File: config.mk
export PLATFORM = asap7
export DESIGN_NAME = arc_debug_ctrl
export DESIGN_NICKNAME = d
export VERILOG_FILES = /design/src/rtl/arc_debug_ctrl_pkg.sv /design/src/rtl/arc_debug_dump_seq.sv /design/src/rtl/arc_debug_ctrl.sv
export SDC_FILE = /design/constraint.sdc
export NUM_CORES = 1
export LEC_CHECK = 0
export BUFFER_PORTS_ARGS = -buffer_cell BUFx2_ASAP7_75t_R
export CAP_MARGIN = 20
export CORE_MARGIN = 1
export CORE_UTILIZATION = 49
export CORNER = TC
export DETAILED_ROUTE_END_ITERATION = 8
export GPL_TIMING_DRIVEN = 0
export PLACE_DENSITY = 0.89
export RECOVER_POWER = 50
export SLEW_MARGIN = 20
export SYNTH_ARGS = -nofsm -noshare
export SYNTH_HDL_FRONTEND = slang
export SYNTH_HIERARCHICAL = 1
export SYNTH_MINIMUM_KEEP_SIZE = 0
export SYNTH_SLANG_ARGS = --single-unit
File: constraint.sdc
# times in ps, capacitances in fF
create_clock -name clk -period 404 [get_ports clk]
set_input_delay 20.2 -clock clk [delete_from_list [all_inputs] [get_ports clk]]
set_output_delay 20.2 -clock clk [all_outputs]
set_load 0.5 [all_outputs]
File: src/rtl/arc_debug_ctrl_pkg.sv
// Shared opcodes, state types and helpers for the arc_cpu debug controller.
// Imported by arc_debug_ctrl and arc_debug_dump_seq.
package arc_debug_ctrl_pkg;

  localparam logic [2:0] DbgOpHalt  = 3'd0;
  localparam logic [2:0] DbgOpRun   = 3'd1;
  localparam logic [2:0] DbgOpStep  = 3'd2;
  localparam logic [2:0] DbgOpSetBp = 3'd3;
  localparam logic [2:0] DbgOpClrBp = 3'd4;
  localparam logic [2:0] DbgOpDump  = 3'd5;

  localparam int unsigned StepCntW = 32;

  typedef enum logic [1:0] {
    StHalted,
    StRun,
    StStep,
    StDump
  } ctrl_state_e;

  typedef enum logic [1:0] {
    SeqIdle,
    SeqSet,
    SeqOut
  } seq_state_e;

  // A step count of zero still executes one instruction.
  function automatic logic [StepCntW-1:0] step_count(input logic [StepCntW-1:0] n);
    return (n == '0) ? StepCntW'(1) : n;
  endfunction

endpackage

File: src/rtl/arc_debug_dump_seq.sv
// Debug address walker: settles each address for one cycle, then presents it as
// a valid/ready beat until accepted; pulses done on the last accepted beat.
module arc_debug_dump_seq
  import arc_debug_ctrl_pkg::*;
#(
  parameter int unsigned       ADDR_W     = 7,
  parameter int unsigned       DATA_W     = 32,
  parameter logic [ADDR_W-1:0] DUMP_FIRST = 'h00,
  parameter logic [ADDR_W-1:0] DUMP_LAST  = 'h43
) (
  input  logic              clk,
  input  logic              aresetn,
  input  logic              start,
  output logic              done,
  output logic [ADDR_W-1:0] dbg_addr,
  input  logic [DATA_W-1:0] dbg_data,
  output logic              dump_valid,
  input  logic              dump_ready,
  output logic [ADDR_W-1:0] dump_addr,
  output logic [DATA_W-1:0] dump_data,
  output logic              dump_last
);

  seq_state_e        state_q, state_d;
  logic [ADDR_W-1:0] addr_q, addr_d;

  always_ff @(posedge clk) begin
    if (!aresetn) begin
      state_q <= SeqIdle;
      addr_q  <= '0;
    end else begin
      state_q <= state_d;
      addr_q  <= addr_d;
    end
  end

  always_comb begin
    state_d = state_q;
    addr_d  = addr_q;
    unique case (state_q)
      SeqIdle: begin
        if (start) begin
          state_d = SeqSet;
          addr_d  = DUMP_FIRST;
        end
      end
      SeqSet: state_d = SeqOut;
      SeqOut: begin
        // Address only moves on acceptance, so it stays stable under backpressure.
        if (dump_ready) begin
          if (addr_q == DUMP_LAST) begin
            state_d = SeqIdle;
          end else begin
            state_d = SeqSet;
            addr_d  = addr_q + 1'b1;
          end
        end
      end
      default: state_d = SeqIdle;
    endcase
  end

  assign dbg_addr   = addr_q;
  assign dump_valid = (state_q == SeqOut);
  assign dump_addr  = addr_q;
  assign dump_data  = dbg_data;
  assign dump_last  = dump_valid && (addr_q == DUMP_LAST);
  assign done       = dump_valid && dump_ready && dump_last;

endmodule

File: src/rtl/arc_debug_ctrl.sv
// Run/step/breakpoint controller for the arc_cpu debug port; gates cpu_step and
// hands off to arc_debug_dump_seq to stream the wrapper debug space when halted.
module arc_debug_ctrl
  import arc_debug_ctrl_pkg::*;
#(
  parameter int unsigned       ADDR_W     = 7,
  parameter int unsigned       DATA_W     = 32,
  parameter logic [ADDR_W-1:0] DUMP_FIRST = 'h00,
  parameter logic [ADDR_W-1:0] DUMP_LAST  = 'h43,
  parameter bit                AUTO_DUMP  = 1'b1
) (
  input  logic              clk,
  input  logic              aresetn,
  input  logic              cmd_valid,
  output logic              cmd_ready,
  input  logic [2:0]        cmd_op,
  input  logic [DATA_W-1:0] cmd_arg,
  output logic              cmd_err,
  input  logic [DATA_W-1:0] pc_in,
  output logic              cpu_step,
  output logic              halted,
  output logic              bp_hit,
  output logic [ADDR_W-1:0] dbg_addr,
  input  logic [DATA_W-1:0] dbg_data,
  output logic              dump_valid,
  input  logic              dump_ready,
  output logic [ADDR_W-1:0] dump_addr,
  output logic [DATA_W-1:0] dump_data,
  output logic              dump_last
);

  ctrl_state_e         state_q, state_d;
  logic [StepCntW-1:0] steps_left_q, steps_left_d;
  logic                bp_en_q, bp_en_d;
  logic [DATA_W-1:0]   bp_addr_q, bp_addr_d;
  logic                bp_skip_q, bp_skip_d;

  logic cmd_fire;
  logic bpm;
  logic exec_stop;
  logic dump_start;
  logic dump_done;

  always_ff @(posedge clk) begin
    if (!aresetn) begin
      state_q      <= StHalted;
      steps_left_q <= '0;
      bp_en_q      <= 1'b0;
      bp_addr_q    <= '0;
      bp_skip_q    <= 1'b0;
    end else begin
      state_q      <= state_d;
      steps_left_q <= steps_left_d;
      bp_en_q      <= bp_en_d;
      bp_addr_q    <= bp_addr_d;
      bp_skip_q    <= bp_skip_d;
    end
  end

  assign cmd_ready = (state_q != StDump);
  assign halted    = (state_q == StHalted);
  assign cmd_fire  = cmd_valid && cmd_ready;
  assign bpm       = bp_en_q && (pc_in == bp_addr_q) && !bp_skip_q;
  assign cpu_step  = ((state_q == StRun) || ((state_q == StStep) && (steps_left_q != '0))) && !bpm;

  always_comb begin
    state_d      = state_q;
    steps_left_d = steps_left_q;
    bp_en_d      = bp_en_q;
    bp_addr_d    = bp_addr_q;
    bp_skip_d    = bp_skip_q;
    cmd_err      = 1'b0;
    bp_hit       = 1'b0;
    exec_stop    = 1'b0;
    dump_start   = 1'b0;

    if (cpu_step) begin
      bp_skip_d = 1'b0;
    end
    if (cpu_step && (state_q == StStep)) begin
      steps_left_d = steps_left_q - 1'b1;
    end

    unique case (state_q)
      StRun, StStep: begin
        if (bpm) begin
          bp_hit    = 1'b1;
          exec_stop = 1'b1;
        end else if ((state_q == StStep) && (steps_left_q == StepCntW'(1))) begin
          exec_stop = 1'b1;
        end
      end
      StDump: begin
        if (dump_done) begin
          state_d = StHalted;
        end
      end
      default: ;
    endcase

    if (exec_stop) begin
      if (AUTO_DUMP) begin
        dump_start = 1'b1;
        state_d    = StDump;
      end else begin
        state_d = StHalted;
      end
    end

    // Commands are resolved last so an accepted HALT overrides a breakpoint stop.
    if (cmd_fire) begin
      case (cmd_op)
        DbgOpHalt: begin
          state_d    = StHalted;
          dump_start = 1'b0;
        end
        DbgOpRun: begin
          if (halted) begin
            state_d   = StRun;
            bp_skip_d = 1'b1;
          end else begin
            cmd_err = 1'b1;
          end
        end
        DbgOpStep: begin
          if (halted) begin
            state_d      = StStep;
            steps_left_d = step_count(StepCntW'(cmd_arg));
            bp_skip_d    = 1'b1;
          end else begin
            cmd_err = 1'b1;
          end
        end
        DbgOpSetBp: begin
          bp_addr_d = cmd_arg;
          bp_en_d   = 1'b1;
        end
        DbgOpClrBp: bp_en_d = 1'b0;
        DbgOpDump: begin
          if (halted) begin
            state_d    = StDump;
            dump_start = 1'b1;
          end else begin
            cmd_err = 1'b1;
          end
        end
        default: cmd_err = 1'b1;
      endcase
    end
  end

  arc_debug_dump_seq #(
    .ADDR_W    (ADDR_W),
    .DATA_W    (DATA_W),
    .DUMP_FIRST(DUMP_FIRST),
    .DUMP_LAST (DUMP_LAST)
  ) u_dump_seq (
    .clk       (clk),
    .aresetn   (aresetn),
    .start     (dump_start),
    .done      (dump_done),
    .dbg_addr  (dbg_addr),
    .dbg_data  (dbg_data),
    .dump_valid(dump_valid),
    .dump_ready(dump_ready),
    .dump_addr (dump_addr),
    .dump_data (dump_data),
    .dump_last (dump_last)
  );

endmodule

**Word level (Yosys, flattened, before mapping)**

Index checks and enable logic that the tools add are counted.

- Add/subtract/negate cells: 2
- Equality and inequality tests: 17
- Muxes and demuxes: 38
- Reductions and logical operators: 28

Operators with widths:

| operator | count |
|---|---|
| $mux 32 | 5 |
| $eq 32x1->1 const B | 1 |
| $eq 32x32->1 | 1 |
| $logic_not 32->1 | 1 |
| $reduce_bool 32->1 | 1 |
| $sub 32x1->32 const B | 1 |
| $mux 7 | 3 |
| $mux 2 | 9 |
| $mux 1 | 15 |
| $pmux 7 s2 | 1 |
| $logic_and 1x1->1 | 10 |
| $ne 2x2->1 const B | 4 |
| $pmux 2 s4 | 1 |
| $add 7x1->7 const B | 1 |
| $eq 7x7->1 const B | 1 |
| $eq 2x2->1 const B | 3 |
| $eq 3x2->1 const B | 2 |
| $eq 3x3->1 const B | 2 |
| $pmux 1 s2 | 3 |
| $pmux 2 s3 | 1 |
| $reduce_and 2->1 | 3 |
| $reduce_or 3->1 | 2 |
| $eq 2x1->1 const B | 2 |
| $logic_not 2->1 | 2 |
| other kinds (7) | 10 |

- Register bits: 77
- Input bits: 103
- Output and inout bits: 53
- Logic and storage cells: 92

**Depth between registers and ports, before layout**

- Word-level depth: 11
- Depth in mapped cells: 13
- Gate-level depth less buffers: 12

**By module**

Netlist, hierarchy kept.

Modules (own cells, without submodules):

| module | times used | cells each | area an instance (µm²) | sequential area each (µm²) |
|---|---|---|---|---|
| arc_debug_ctrl | 1 | 535 | 66.383 | 19.829 |
| arc_debug_dump_seq | 1 | 102 | 10.439 | 2.624 |

**Worst setup path before layout**

No wires, ideal clock.

- Kind: reg2reg
- Start point: register bp_addr_q[21]
- End point: register u_dump_seq.addr_q[5], in the netlist u_dump_seq/dbg_addr[5]
- Library setup time: 19.9 ps
- Arrival time: 427.1 ps
- Data required time: 384.1 ps
- Setup slack: -42.9 ps
- Stages on the path, launching flop included: 14
- Path buffers: 1
- Period minus slack after synthesis: 446.9 ps
- Cell sequence: DFFHQNx1 > XOR2x1 > AND4x1 > AND5x1 > AND5x1 > AO21x1 > OR2x2 > AO22x1 > AND2x2 > AO21x1 > OA211x2 > BUFx6f > AND4x2 > OA31x2

- Word-level cells in the longest chain between the ends: 11

RTL lines:

| what | line | text |
|---|---|---|
| start: declaration | arc_debug_ctrl.sv:35 | `logic [DATA_W-1:0] bp_addr_q, bp_addr_d;` |
| start signal: assignment | arc_debug_ctrl.sv:55 | `bp_addr_q <= bp_addr_d;` |
| $eq 32x32->1 (*) | arc_debug_ctrl.sv:63 | `assign bpm = bp_en_q && (pc_in == bp_addr_q) && !bp_skip_q;` |
| $logic_and 1x1->1 (*) (2 in a row) | arc_debug_ctrl.sv:63 |  |
| $mux 1 (*) | arc_debug_ctrl.sv:86 | `if (bpm) begin` |
| $mux 1 (*) | arc_debug_ctrl.sv:84 | `unique case (state_q)` |
| $mux 1 (*) | arc_debug_ctrl.sv:101 | `if (exec_stop) begin` |
| $mux 1 | arc_debug_ctrl.sv:140 | `if (halted) begin` |
| $pmux 1 s2 | arc_debug_ctrl.sv:112 | `case (cmd_op)` |
| $mux 1 (*) | arc_debug_ctrl.sv:111 | `if (cmd_fire) begin` |
| net dump_start | arc_debug_ctrl.sv:41 | `logic dump_start;` |
| $ne 2x2->1 (no line) (*) | - |  |
| $reduce_and 4->1 (no line) (*) | - |  |
| end signal: assignment | arc_debug_dump_seq.sv:33 | `addr_q <= addr_d;` |
| end: declaration | arc_debug_dump_seq.sv:25 | `logic [ADDR_W-1:0] addr_q, addr_d;` |

Mark *: on every way through the listed nets, which the timed path passes. The rest lies on a longest branch.
A chain may end at the register's enable or synchronous reset.

**Worst setup path in the final report**

Ends and elaborated chain as after synthesis.

==> reports/qor.yml <==
io_buffers: 121
worstSetupEndpointType: "flip-flop"
cts_made_buffers: 9
use_m3_pct: 25.32
clkSlewWorstSetupHoldPaths_ps: 32
whs_path_depth: 3
viasPerCell: 7.604
ys.flop_type: "DFFHQNx1"
fin_cells: 944
cts_tree: "done"
diodes: 0
finalSetupViolCount: 8
m2_usage_pct: 23.37
tns_ps: -248.4
synth_cells: 637
final_util_pct: 62.82
initial_core_util_pct: 49.59
holdWs_ps: 1.927
critical_path_required_ps: 460
cp_top_family: "simple AND/OR/NAND/NOR gates"
worstMarginPinSlew_ps: 95.04
hold_viol_final: 0
netlist.area_leader.share_pct: 29.23
grt_usage_pct: 11.74
die_y_um: 14.52
hpwl_um: 1548
ant_nets: 0
crit_path_start_kind: "flip-flop"
worstReg2RegStart: "bp_addr_q[21]$_SDFFE_PN0P_"
htree_levels: 3
crit_slowest_cell: "DFFHQNx1"
cap_violations: 0
synth-seq-cells: 77
seq_area_frac_synth_pct: 29.23
rows: 46
cts.sinks: 77
arrival_ps: 501
timing.final.crit_period_ps: 444.8
fin_nets: 950
area_delta_synth_final_pct: 26.68
synth_cell_types: 43
dieWidth_um: 14.52
most-common-layout-cells: "BUFx2 (234), DFFHQNx1 (77), NAND2x1 (58)"
ys_async_sr_fraction_pct: 0
dp_cells: 850
dr.pass1.iters: 4
rsz0062_at_grt: "true"
clk_latency_ps: 68
synth_warnings: 33
dieArea_sq_um: 210.9
post-route-period-util_pct: 110.1
wl_um: 2154
gp_congestion: 0.6401
syn_area_sq_um: 76.82
layout_setup_ws_ps: -40.81
syn-num-nets: 740
dr_total_vias: 7178
crit_chain: "XOR2x1 > AND4x1 > AND5x1 > AND5x2 > AO21x1 > OR2x2 > AO22x2 > AND2x2 > AO21x1 > OA211x2 > BUFx6f > AND4x2 > OA31x2"
core_sq_um: 154.9
rr_worst_depth: 13
drive_gt1_share_pct: 51.88
route.detailed.drc: 0
busiest_layer: "M3"
layout_commonest_cell: "BUFx2"
power_leakage_nw: 93.35
synthTopCellsByArea: "DFFHQNx1 (29%), NAND2x1 (6.6%), BUFx2 (6.5%)"
violations: "setup timing"
clock_skew_ps: 5.897
syn_area_per_cell_sq_um: 0.1206
critPathBufInv: 1
max-slew-margin-rel_pct: 70.30
critPathMostFrequentCell: "AO21x1"
slowest_delay_ps: 70
power.density_nw_per_um2: 8168
cts_root_buffer: "BUFx4"
drt-initial-drc-count: 193
r2r_end: "u_dump_seq/dbg_addr[5]$_SDFFE_PN0P_"
io_pins: 156
drv_slew: 0
vdd_drop_max_uv: 2989
grt_pass1_wl_um: 3185
grt_start_max_net_pins: 17
hold_path.class: "in2reg"
clock_path_buffers: 2
grt_use_m4_pct: 3.117
min_from: "cmd_arg[13]"
status: "complete, but fails checks"
rrSetupSlack_ps: -41
post-synth-top-area-cell: "DFFHQNx1"
drt-wirelength-per-cell_um: 2.282
fin_area_sq_um: 97.32
critPathKind: "reg2reg"
grt_pass1_vias: 6668
placed_cell_area_sq_um: 88.52
clock.fmax_ghz: 2.248
whs_endpoint: "bp_addr_q[13]$_SDFFE_PN0P_"
crit_fanout: 8
gr-total-overflow: 0
## report_power, final
group | internal [W] | leakage (nW) | switching, W
Combinational | 0.000174 | 73.6 | 0.000166
Sequential | 0.000256 | 17.0 | 0.0000194
Clock | 0.0000766 | 2.76 | 0.000102
## cells by family after synthesis
group / count (synthesis) / synth area share [%]
DFF: 77 / 29.23
and+or+nand+nor: 265 / 32.59
AOI/OAI and AO/OA: 146 / 23.10
buffers and inverters: 128 / 10.50
xor gates and xnor gates: 21 / 4.593
## layout make-up
type                            count  area, sq um
Clock inverter                      6        1.166
Timing Repair Buffer              200        15.08
Tap cell                           92        2.683
Fill cell                         695        57.61
Clock buffer                       10        1.356
Buffer                             74        5.628
Inverter                           53        2.347
Sequential cell                    77        22.45
Multi-Input combinational cell    432        46.61
## layer usage
layer / share of wire [%] / vias to the layer above / wire [um]
M6: 0.14 / 0 / 3
M5: 6.5 / 4 / 141
M1: - / 2667 / -
M7: 0 / - / 0
M2: 29 / 3618 / 630
M4: 14 / 154 / 296
M3: 50 / 735 / 1082
## registers in the layout (all words and copies together), names as in the netlist
signal and flops:
u_dump_seq/state_q 2, state_q 2, bp_en_q 1, bp_addr_q 32
steps_left_q 32, bp_skip_q 1, u_dump_seq/dbg_addr 7
## cells in the mapped netlist, types with 8 or more instances
master and n:
BUFx2 69, AO21x1 21, AO32x1 11, OR3x1 19
OR2x2 13, INVx1 49, NOR2x1 19, AOI21x1 15
OA211x2 40, NAND2x1 58, AND3x1 42, OA21x2 28
AND2x2 35, XNOR2x1 9, OR4x1 26, XOR2x2 8
DFFHQNx1 77, AND5x1 10, AND4x1 29
## repair_timing
action,CTS,global route
resized for setup,3,5
setup buffers,21,11
hold buffers,37,10
hold endpoints to repair,53,10
pin swaps,4,4
setup endpoints to repair,10,9
## through the flow
| step | total power [W] | setup slack [ps] |
|---|---|---|
| 6_report | 0.0007949 | -40.81 |
| 4_1_cts | 0.0007787 | -36.29 |
| 5_1_grt | 0.0008131 | -46.40 |
| 2_1_floorplan | 0.0005472 | -29.40 |
| 3_5_place_dp | 0.0006004 | -69.46 |
| 3_3_place_gp | 0.0005971 | -67.42 |
## how the worst max path moves through the flow
stage	startpoint	end	cells after the start
after floorplan	bp_addr_q[21]$_SDFFE_PN0P_	u_dump_seq/dbg_addr[5]$_SDFFE_PN0P_	13
after CTS	bp_addr_q[21]$_SDFFE_PN0P_	u_dump_seq/dbg_addr[5]$_SDFFE_PN0P_	13
after global placement	bp_addr_q[21]$_SDFFE_PN0P_	u_dump_seq/dbg_addr[5]$_SDFFE_PN0P_	13
after global routing	bp_addr_q[21]$_SDFFE_PN0P_	u_dump_seq/dbg_addr[5]$_SDFFE_PN0P_	13
after detailed placement	bp_addr_q[21]$_SDFFE_PN0P_	u_dump_seq/dbg_addr[5]$_SDFFE_PN0P_	13
final	bp_addr_q[21]$_SDFFE_PN0P_	u_dump_seq/dbg_addr[5]$_SDFFE_PN0P_	13
## worst reg2reg max path: cells and delay by family (launching register included)
family	cells	stage delay [ps]
xor gates and xnor gates	1	27
and+or+nand+nor	6	192
DFF	1	70
AOI/OAI and AO/OA	5	122
buffers and inverters	1	21
Power figures use the tool's default switching activity.
